**src/rtl/log_ram_sequencer.sv**
```systemverilog
// Write-side controller for the circular log RAM: round-robin source arbiter,
// zero-fill clear and freeze/drain. Optional timestamp words via LOG_TIMESTAMP_EN.
module log_ram_sequencer #(
  parameter int unsigned ADDR_W = 14,
  parameter int unsigned DATA_W = 16,
  parameter int unsigned N_SRC  = 4
) (
  input  logic                      clk,
  input  logic                      reset_n,
  input  logic                      enable,
  input  logic                      clear,
  input  logic                      freeze,
  input  logic [N_SRC-1:0]          src_valid,
  input  logic [N_SRC*DATA_W-1:0]   src_data,
  output logic [N_SRC-1:0]          src_ready,
  output logic [ADDR_W-1:0]         ram_address,
  output logic                      ram_chipselect,
  output logic                      ram_write,
  output logic [DATA_W/8-1:0]       ram_byteenable,
  output logic [DATA_W-1:0]         ram_writedata,
  output logic [ADDR_W-1:0]         wr_ptr,
  output logic                      wrapped,
  output logic [15:0]               drop_count,
  output logic                      busy
);

  localparam int unsigned BE_W  = DATA_W / 8;
  localparam int unsigned GNT_W = (N_SRC > 1) ? $clog2(N_SRC) : 1;
  localparam int unsigned CNT_W = $clog2(N_SRC + 1);
  localparam logic [ADDR_W-1:0] LAST_ADDR = '1;

  typedef enum logic [1:0] {IDLE, RUN, FROZEN, CLEAR} state_t;

  state_t              state, nxt_state;
  logic [GNT_W-1:0]    last_grant, nxt_last_grant;
  logic [ADDR_W-1:0]   clr_cnt, nxt_clr_cnt;
  logic [ADDR_W-1:0]   nxt_addr, nxt_wr_ptr;
  logic [DATA_W-1:0]   nxt_wdata;
  logic                nxt_we, nxt_wrapped, nxt_busy;
  logic [15:0]         nxt_drop, drop_sat;
  logic [16:0]         drop_sum;
  logic [CNT_W-1:0]    drop_inc;
  logic                grant_vld, xfer, ts_hold;
  logic [GNT_W-1:0]    grant_idx;
  logic [DATA_W-1:0]   grant_data;

`ifdef LOG_TIMESTAMP_EN
  logic [15:0]         ts_cnt;
  logic                ts_pend, nxt_ts_pend;
  logic [DATA_W-1:0]   ts_data, nxt_ts_data;
  assign ts_hold = ts_pend;
`else
  assign ts_hold = 1'b0;
`endif

  // Round-robin search starting one past the last granted source
  always_comb begin
    grant_vld  = 1'b0;
    grant_idx  = '0;
    grant_data = '0;
    for (int unsigned k = 1; k <= N_SRC; k++) begin
      if (!grant_vld && src_valid[GNT_W'((32'(last_grant) + k) % N_SRC)]) begin
        grant_vld = 1'b1;
        grant_idx = GNT_W'((32'(last_grant) + k) % N_SRC);
      end
    end
    for (int unsigned i = 0; i < N_SRC; i++) begin
      if (grant_idx == GNT_W'(i)) grant_data = src_data[i*DATA_W +: DATA_W];
    end
  end

  always_comb begin
    src_ready = '0;
    case (state)
      RUN: begin
        for (int unsigned i = 0; i < N_SRC; i++) begin
          src_ready[i] = grant_vld && !ts_hold && (grant_idx == GNT_W'(i));
        end
      end
      FROZEN:  src_ready = src_valid;
      default: src_ready = '0;
    endcase
  end

  assign xfer = (state == RUN) && grant_vld && !ts_hold;

  // Saturating drop accumulator
  always_comb begin
    drop_inc = '0;
    for (int unsigned i = 0; i < N_SRC; i++) begin
      drop_inc = drop_inc + CNT_W'(src_valid[i] & src_ready[i]);
    end
    drop_sum = 17'(drop_count) + 17'(drop_inc);
    drop_sat = drop_sum[16] ? 16'hFFFF : drop_sum[15:0];
  end

  always_comb begin
    nxt_state      = state;
    nxt_last_grant = last_grant;
    nxt_clr_cnt    = '0;
    nxt_wr_ptr     = wr_ptr;
    nxt_wrapped    = wrapped;
    nxt_drop       = drop_count;
    nxt_we         = 1'b0;
    nxt_addr       = ram_address;
    nxt_wdata      = ram_writedata;
`ifdef LOG_TIMESTAMP_EN
    nxt_ts_pend    = 1'b0;
    nxt_ts_data    = ts_data;
    // Second word of a timestamped transfer completes whatever the state
    if (ts_pend) begin
      nxt_we     = 1'b1;
      nxt_addr   = wr_ptr;
      nxt_wdata  = ts_data;
      nxt_wr_ptr = wr_ptr + ADDR_W'(1);
      if (wr_ptr == LAST_ADDR) nxt_wrapped = 1'b1;
    end
`endif
    case (state)
      IDLE: begin
        if (clear)       nxt_state = CLEAR;
        else if (freeze) nxt_state = FROZEN;
        else if (enable) nxt_state = RUN;
      end
      RUN: begin
        if (xfer) begin
          nxt_we         = 1'b1;
          nxt_addr       = wr_ptr;
          nxt_wr_ptr     = wr_ptr + ADDR_W'(1);
          nxt_last_grant = grant_idx;
          if (wr_ptr == LAST_ADDR) nxt_wrapped = 1'b1;
`ifdef LOG_TIMESTAMP_EN
          nxt_wdata      = DATA_W'(ts_cnt);
          nxt_ts_pend    = 1'b1;
          nxt_ts_data    = grant_data;
`else
          nxt_wdata      = grant_data;
`endif
        end
        if (clear)        nxt_state = CLEAR;
        else if (freeze)  nxt_state = FROZEN;
        else if (!enable) nxt_state = IDLE;
      end
      FROZEN: begin
        nxt_drop = drop_sat;
        if (clear)        nxt_state = CLEAR;
        else if (!freeze) nxt_state = enable ? RUN : IDLE;
      end
      CLEAR: begin
        nxt_clr_cnt = clr_cnt;
        if (!ts_hold) begin
          nxt_we      = 1'b1;
          nxt_addr    = clr_cnt;
          nxt_wdata   = '0;
          nxt_clr_cnt = clr_cnt + ADDR_W'(1);
          if (!clear && clr_cnt == LAST_ADDR) begin
            nxt_wr_ptr  = '0;
            nxt_wrapped = 1'b0;
            nxt_drop    = '0;
            if (freeze)      nxt_state = FROZEN;
            else if (enable) nxt_state = RUN;
            else             nxt_state = IDLE;
          end
        end
        if (clear) nxt_clr_cnt = '0;
      end
      default: nxt_state = IDLE;
    endcase
    nxt_busy = (nxt_state == CLEAR);
  end

  always_ff @(posedge clk or negedge reset_n) begin
    if (!reset_n) begin
      state          <= IDLE;
      last_grant     <= GNT_W'(N_SRC - 1);
      clr_cnt        <= '0;
      wr_ptr         <= '0;
      wrapped        <= 1'b0;
      drop_count     <= '0;
      busy           <= 1'b0;
      ram_address    <= '0;
      ram_chipselect <= 1'b0;
      ram_write      <= 1'b0;
      ram_byteenable <= '0;
      ram_writedata  <= '0;
`ifdef LOG_TIMESTAMP_EN
      ts_cnt         <= '0;
      ts_pend        <= 1'b0;
      ts_data        <= '0;
`endif
    end else begin
      state          <= nxt_state;
      last_grant     <= nxt_last_grant;
      clr_cnt        <= nxt_clr_cnt;
      wr_ptr         <= nxt_wr_ptr;
      wrapped        <= nxt_wrapped;
      drop_count     <= nxt_drop;
      busy           <= nxt_busy;
      ram_address    <= nxt_addr;
      ram_chipselect <= nxt_we;
      ram_write      <= nxt_we;
      ram_byteenable <= {BE_W{nxt_we}};
      ram_writedata  <= nxt_wdata;
`ifdef LOG_TIMESTAMP_EN
      ts_cnt         <= ts_cnt + 16'd1;
      ts_pend        <= nxt_ts_pend;
      ts_data        <= nxt_ts_data;
`endif
    end
  end

endmodule

```
**config.mk**
```make
export PLATFORM = asap7
export DESIGN_NAME = log_ram_sequencer
export DESIGN_NICKNAME = d
export VERILOG_FILES = /design/src/rtl/log_ram_sequencer.sv
export SDC_FILE = /design/constraint.sdc
export NUM_CORES = 1
export LEC_CHECK = 0
export BUFFER_PORTS_ARGS = -buffer_cell BUFx2_ASAP7_75t_R
export CORE_ASPECT_RATIO = 0.8
export CORE_MARGIN = 1.2
export CORE_UTILIZATION = 50
export CORNER = WC
export CTS_BUF_LIST = BUFx16f_ASAP7_75t_R
export DETAILED_ROUTE_END_ITERATION = 8
export PLACE_DENSITY_LB_ADDON = 0.15
export SETUP_SLACK_MARGIN = 50.0
export SYNTH_ARGS = -nofsm -noshare
export SYNTH_HDL_FRONTEND = slang
export SYNTH_SLANG_ARGS = --single-unit
```
**constraint.sdc**
```tcl
# times in ps, capacitances in fF
create_clock -name clk -period 1410 [get_ports clk]
set_input_delay 0 -clock clk [delete_from_list [all_inputs] [get_ports clk]]
set_output_delay 0 -clock clk [all_outputs]
set_load 0.5 [all_outputs]
```
==> key figures, run 1 <==
Status
  – Status: complete, no violations

Worst setup path
  – CP Launch Type: register
  – Peak per-stage delay on the critical path: 174 ps
  – R2R Setup Slk: 247 ps
  – CP Cell Sequence: INVx1 -> AOI211x1 -> OA21x2 -> AO32x1 -> FAx1 -> FAx1 -> INVx1 -> FAx1 -> INVx1 -> OR3x1 -> OR4x1 -> NAND2x1 -> AO32x1
  – Crit end category: register
  – Worst path required time: roughly 1400 ps
  – CP startpoint: last_grant[1]$_DFFE_PN1P_
  – Critical path type: reg2reg
  – Arr. time, crit path: 1195 ps
  – R2R Path End: drop_count[3]$_DFFE_PN0P_
  – Critical Path Fanout Max: 20
  – RR Startpoint: last_grant[1]$_DFFE_PN1P_
  – Reg2Reg Depth: 13
  – CP max stage cell: DFFASRHQNx1

Synth
  – Area fraction of the dominant cell type after synthesis: 38.19%
  – Number of unique standard cell types used by synthesis: 39
  – Synthesized cell area: 80.41 sq um
  – Commonest cells in the netlist: INVx1, DFFASRHQNx1, OA211x2
  – Async S/R FF share, synth: 100.0%
  – Cell with the most instances after synthesis: INVx1
  – Sequential element share of the synthesized area: 38.19%
  – Cells after Synth: 598
  – Top_reg_cell synth: DFFASRHQNx1
  – Yosys warnings: 1
  – Mean Syn Cell Area: 0.1345 sq um
  – Synth area leader: DFFASRHQNx1
  – Synth area leaders: DFFASRHQNx1, OA211x2, AO21x1
  – Synth Register Bits: a little over 80

Timing
  – Final hold vios: 0
  – Setup TNS: 0 ps
  – Transition time of the tightest slew-check pin: 237.0 ps
  – Tcrit/Tclk final: 82.46%
  – Clock skew: 5.775 ps
  – RSZ-0062 raised after global routing: false
  – Relative slew slack: 25.93%
  – Final min period: 1163 ps
  – Slew Limit Fails: 0
  – Final setup vio count: 0
  – Peak Freq: 860.0 MHz

GRT
  – Global-route usage over all layers: 10.28%
  – Vias in the first global route: 6113
  – Total gr overflow: 0
  – First-pass GRT wire length: 3.108 mm
  – Largest net degree at the start of global routing: 36

Route
  – Drt initial violations: 275
  – Routed Antenna Nets: 0
  – Via density: 7.573
  – Drt drc: 0
  – Via count of the routed design: between 6000 and 7000
  – Final wirelength: 1.978 mm
  – WL per Instance: 2.217 microns
  – DRT Pass-1 Iters: 4

Clocking
  – Worst-Skew Late Latency: 67 ps
  – Clock transition at path regs: about 16 ps
  – Post-CTS setup buffer count: 0
  – Sink Count: 81
  – Root Driver: BUFx16f
  – CTS tree: built
  – Clk buf depth: 2
  – H-tree Lvls: 3
  – Number of gates resized after cts: 0
  – CTS Buf Count: 9

Layout
  – Final nets: between 800 and 900
  – Filler cells: 833
  – Layout cell share with drive strength beyond 1: between 30% and 40%
  – Diodes inserted: 0
  – Layout Area Growth over Synthesis: 21.94%

Placed design
  – IO buf count: approximately 140
  – Gp weighted congestion: approximately 0.58
  – Post-DP HPWL: 1.491 mm

Hold path
  – Hold Crit Class: in2reg
  – Worst hold stages: 3
  – HP Start: src_data[25]
  – Hold Path End: ram_writedata[9]$_DFFE_PN0P_

Run
  – Max Cap Viol: 0

Power and ir drop
  – Power Dens Cells: 1282 mW/mm^2
  – Largest vdd supply drop: 0.0007843 V
  – Power consumption: 125.7 uW
  – Leak: 1121 nW

Die
  – Die area: 227.8 sq um
  – Std-Cell Rows: 41
  – Io pins: 143
  – Core area: 156.0 sq um
  – Initial core utilization: ~52%
  – Chip Height: 13.74 microns
  – Die width: 16.58 microns
## area by class of cell
type                            instances  area [sq um]  share of cell area, %
Clock buffer                            9         2.887                  2.944
Inverter                               87         3.820                  3.896
Clock inverter                          7        0.4811                 0.4907
Timing Repair Buffer                  161         11.77                  12.00
Tap cell                               82         2.391                  2.439
Sequential cell                        81         30.71                  31.32
Multi-Input combinational cell        384         42.46                  43.30
Tie cell                               81         3.543                  3.613
## flip-flops by register name, summed over array words and instances, names as in the netlist
| name | count |
|---|---|
| clr_cnt | 14 |
| wr_ptr | 14 |
| state | 2 |
| ram_address | 14 |
| wrapped | 1 |
| drop_count | 16 |
| busy | 1 |
| ram_writedata | 16 |
| ram_byteenable | 1 |
| last_grant | 2 |
## cells by family after synthesis
logic type | share of synthesized area [%]
AO/OA/AOI/OAI | 31.39
XOR/XNOR | 1.396
adder cells (fa/ha/maj) | 0.9248
buffers and inverters | 8.957
flip-flops | 38.19
other | 0.05440
AND/OR/NAND/NOR | 19.09
## metal layers
layer	global-route usage, %	share of wire, %	up-vias	wire (microns)
M7	0	0	-	0
M6	0	0	0	0
M5	3.343	5.0	0	99
M3	18.37	44	572	878
M2	25.69	38	3614	749
M1	-	-	2459	-
M4	3.394	13	110	250
## worst max path at each step
stage	slack, ps	end	depth (start not counted)
final	247	drop_count[3]$_DFFE_PN0P_	13
after CTS	256	drop_count[3]$_DFFE_PN0P_	13
after global routing	187	drop_count[3]$_DFFE_PN0P_	13
after detailed placement	261	drop_count[3]$_DFFE_PN0P_	13
after floorplan	471	drop_count[3]$_DFFE_PN0P_	17
after global placement	286	drop_count[3]$_DFFE_PN0P_	13
## power by group
part,switching (mW),internal (mW)
registers,0.00310,0.0356
logic,0.0143,0.0136
clock network,0.0225,0.0355
total,0.0399,0.0847
## timing repair
item	4_1_cts	5_1_grt
endpoints found under the setup margin	0	0
hold endpoints to repair	53	0
hold buffers	14	0
## through the flow
step | util, % | std cells | hold slack [ps] | worst slack [ps] | instance area [sq um]
floorplan | - | 678 | -42.84 | 470.6 | 83.91
global placement | 60.03 | 862 | 38.36 | 286.2 | 93.66
detailed placement | 60.03 | 862 | 38.42 | 261.1 | 93.66
CTS | 62.84 | 892 | 0.2504 | 256.5 | 98.05
global route | 62.84 | 892 | 0.3499 | 187.3 | 98.05
finish | 62.84 | 892 | 1.299 | 247.3 | 98.05
## cells in the final DEF, fill, tap and decap left out, types with 24 or more instances in the layout
cell type      n
AND2x2        31
DFFASRHQNx1   81
INVx1         87
NAND2x1       24
TIEHIx1       81
OR3x1         25
BUFx2        160
AND3x1        35
AO21x1        45
OA211x2       47
## worst max-delay path, delay by kind of cell, from the launching register on
family	cells	cell delay, ps
AO/OA/AOI/OAI	4	280
adder cells (fa/ha/maj)	3	241
buffers and inverters	3	228
flip-flops	1	174
AND/OR/NAND/NOR	3	199
Note: power is estimated with default switching activity, not from simulation.
==> inputs of run 2 (changes only) <==
==> constraint.sdc (replaced) <==
# times in ps, capacitances in fF
create_clock -name clk -period 1200 [get_ports clk]
set_input_delay 0 -clock clk [delete_from_list [all_inputs] [get_ports clk]]
set_output_delay 0 -clock clk [all_outputs]
set_load 0.5 [all_outputs]
==> run 2 against run 1 <==
  * Clock power increased by 17%
  * Die area unchanged
  * Utilization decreased by 0.15 points
  * Critical path type unchanged
  * Critical path depth increased by 1
  * Worst hold slack improved by 0.25 ps
  * Cell count decreased by 0.34%
  * Non-clock buffer count decreased by 3
  * Sequential power increased by 15%
  * Fmax increased by 15%
==> key figures, run 2 (same netlist as run 1, synthesis figures left out) <==
Layout
  – Commonest non-fill, non-tap cells in the layout: BUFx2, INVx1, DFFASRHQNx1, TIEHIx1, OA211x2
  – Largest regs: drop_count (16), ram_writedata (16)
  – Non-Filler Instances: 889 (-0.34%)
  – Final nets: 878 (-0.34%)
  – Layout Area Growth over Synthesis: 21.65%
  – Filler cells: 855 (+2.6%)
  – Diodes inserted: 0 (unchanged)
  – Design Area, Final: 97.82 sq um (-0.24%)
  – Commonest non-fill, non-tap cell in the layout: BUFx2
  – Layout cell share with drive strength beyond 1: 39.03% (-0.23 points)

Worst setup path
  – WP depth: 14 (+1)
  – Critical Path End: drop_count[3]$_DFFE_PN0P_
  – CP startpoint: last_grant[1]$_DFFE_PN1P_
  – CP max stage cell: OAI21x1
  – Worst path top cell family by delay: compound AO/OA/AOI/OAI gates
  – Crit end category: register
  – Worst path required time: 1232 ps (-210 ps)
  – Arr. time, crit path: 1047 ps (-148 ps)
  – Critical Path Fanout Max: 33 (+65%)
  – R2R Path End: drop_count[3]$_DFFE_PN0P_
  – Worst Path Buf+Inv: 5 (+2)
  – Worst path most repeated cell: INVx1
  – Reg2Reg Depth: 14 (+1)
  – R2R Setup Slk: 185 ps (-63 ps)
  – CP Cell Sequence: INVx1 -> AOI211x1 -> BUFx2 -> OAI21x1 -> AO32x1 -> INVx1 -> FAx1 -> INVx1 -> FAx1 -> INVx1 -> OR3x1 -> OR4x1 -> NAND2x1 -> AO32x1
  – RR Startpoint: last_grant[1]$_DFFE_PN1P_
  – Peak per-stage delay on the critical path: 126 ps (-47 ps)
  – CP Launch Type: register
  – Critical path type: reg2reg

Placed design
  – IO buf count: 142 (unchanged)
  – Gp weighted congestion: 0.6059 (+5.2%)
  – Dpl cell area: 93.66 sq um (unchanged)
  – Post-DP HPWL: 1.485 mm (-0.36%)
  – DP Cell Count: 862 (unchanged)

Power and ir drop
  – Share of power burned in the clock network: 46.1% (about the same)
  – Leak: 1118 nW (-0.29%)
  – Pint: 99.44 uW (+17%)
  – Combinational share of power: 23.3% (+0.5 points)
  – Sw Ratio: 31.49% (-0.23 points)
  – Flop pwr share: 30.5% (-0.4 points)
  – Largest vdd supply drop: 0.001040 V (+33%)
  – Switching power of the nets: 46.23 uW (+16%)
  – Power Dens Cells: 1501 mW/mm^2 (+17%)

Clocking
  – Sink Count: 81 (unchanged)
  – Root Driver: BUFx16f
  – Post-CTS setup buffer count: 0 (unchanged)
  – Worst-Skew Late Latency: 67 ps (about the same)
  – CTS Buf Count: 9 (unchanged)
  – H-tree Lvls: 3 (unchanged)
  – CTS tree: built
  – Clock transition at path regs: 16 ps (about the same)
  – Clk buf depth: 2 (unchanged)

Timing
  – Final hold slack: 1.552 ps (+0.2528 ps)
  – Clock skew: 5.159 ps (-0.6159 ps)
  – Peak Freq: 984.8 MHz (+15%)
  – Final setup vio count: 0 (unchanged)
  – Transition time of the tightest slew-check pin: 283.6 ps (+46.55 ps)
  – Relative slew slack: 11.39% (-15 points)
  – Final hold vios: 0 (unchanged)
  – RSZ-0062 raised after global routing: false
  – Setup TNS: 0 ps (unchanged)
  – Final min period: 1015 ps (-147.3 ps)
  – Slew Limit Fails: 0 (unchanged)
  – Tcrit/Tclk final: 84.62% (+2.2 points)

Die
  – Die area: 227.8 sq um (unchanged)
  – Die width: 16.58 microns (unchanged)
  – Initial core utilization: 51.54% (unchanged)
  – Core area: 156.0 sq um (unchanged)
  – Io pins: 143 (unchanged)
  – Chip Height: 13.74 microns (unchanged)
  – Std-Cell Rows: 41 (unchanged)

Route
  – Via density: 7.530 (-0.57%)
  – WL per Instance: 2.209 microns (-0.37%)
  – Drt initial violations: 262 (-4.7%)
  – Routed Antenna Nets: 0 (unchanged)
  – DRT Pass-1 Iters: 4 (unchanged)
  – Via count of the routed design: 6694 (-0.90%)
  – Drt drc: 0 (unchanged)
  – Final wirelength: 1.964 mm (-0.71%)

Status
  – Status: complete, no violations

Run
  – Max Cap Viol: 0 (unchanged)

GRT
  – Global-route usage over all layers: 10.24% (-0.047 points)
  – Largest net degree at the start of global routing: 59 (+64%)
  – First-pass GRT wire length: 3.087 mm (-0.68%)
  – Total gr overflow: 0 (unchanged)
  – Vias in the first global route: 6012 (-1.7%)

Hold path
  – Hold Crit Class: in2reg
## run 2: cell types whose count changed in the layout (fill, tap and decap cells not counted), sizes merged
cell | before | now
BUF | 170 | 167
## run 2: power groups by stage
stage / clock network [mW] / registers, mW / logic (mW)
2_1_floorplan: 0 / 0.0449 / 0.0253
5_1_grt: 0.0707 / 0.0450 / 0.0361
3_5_place_dp: 0 / 0.0454 / 0.0337
4_1_cts: 0.0687 / 0.0448 / 0.0341
6_report: 0.0677 / 0.0448 / 0.0342
3_3_place_gp: 0 / 0.0454 / 0.0332
## run 2: how the worst min path moves through the flow
stage / startpoint / end / slack, ps / cells after the start
2_1_floorplan: reset_n / last_grant[0]$_DFFE_PN1P_ / -43 / 0
3_3_place_gp: enable / state[0]$_DFF_PN0_ / 43 / 2
3_5_place_dp: enable / state[0]$_DFF_PN0_ / 43 / 2
4_1_cts: src_data[25] / ram_writedata[9]$_DFFE_PN0P_ / 0.05 / 3
5_1_grt: src_data[29] / ram_writedata[13]$_DFFE_PN0P_ / 0.3 / 3
6_report: src_data[25] / ram_writedata[9]$_DFFE_PN0P_ / 2 / 3
## run 2: repair_timing
item                                   in CTS  in global routing
hold buffers                               11                  0
gates resized for setup                     0                  0
endpoints found under the hold margin      65                  0
## run 2: through the flow
stage | util, % | setup slack, ps | power, mW
4_1_cts | 62.70 | 194.2 | 0.1476
3_3_place_gp | 60.03 | 219.2 | 0.07861
6_report | 62.70 | 184.5 | 0.1468
5_1_grt | 62.70 | 146.3 | 0.1517
2_1_floorplan | - | 260.6 | 0.07023
3_5_place_dp | 60.03 | 200.1 | 0.07910
## run 2: cell type report
type,instances,area (sq um),area share (%)
Clock buffer,9,2.887,2.951
Clock inverter,7,0.4666,0.4770
Tap cell,82,2.391,2.444
Multi-Input combinational cell,384,42.46,43.40
Sequential cell,81,30.71,31.39
Tie cell,81,3.543,3.622
Timing Repair Buffer,158,11.55,11.81
Inverter,87,3.820,3.905
## run 2: worst reg2reg max path, delay by kind of cell, from the launching register on
kind	cells	stage delay (ps)
compound gates	4	295
buf+inv	5	285
fa+ha+maj	2	112
simple gates	3	199
flops	1	89
## run 2: per-layer routing
layer  track usage, %  wire [microns]  share of wire, %  vias to the layer above
M1                  -               -                 -                     2453
M2              25.48             775                39                     3611
M3              17.91             848                43                      526
M4              4.022             236                12                      104
M5              3.254             103               5.2                        0
M6                  0               0                 0                        0
M7                  0               0                 0                        -
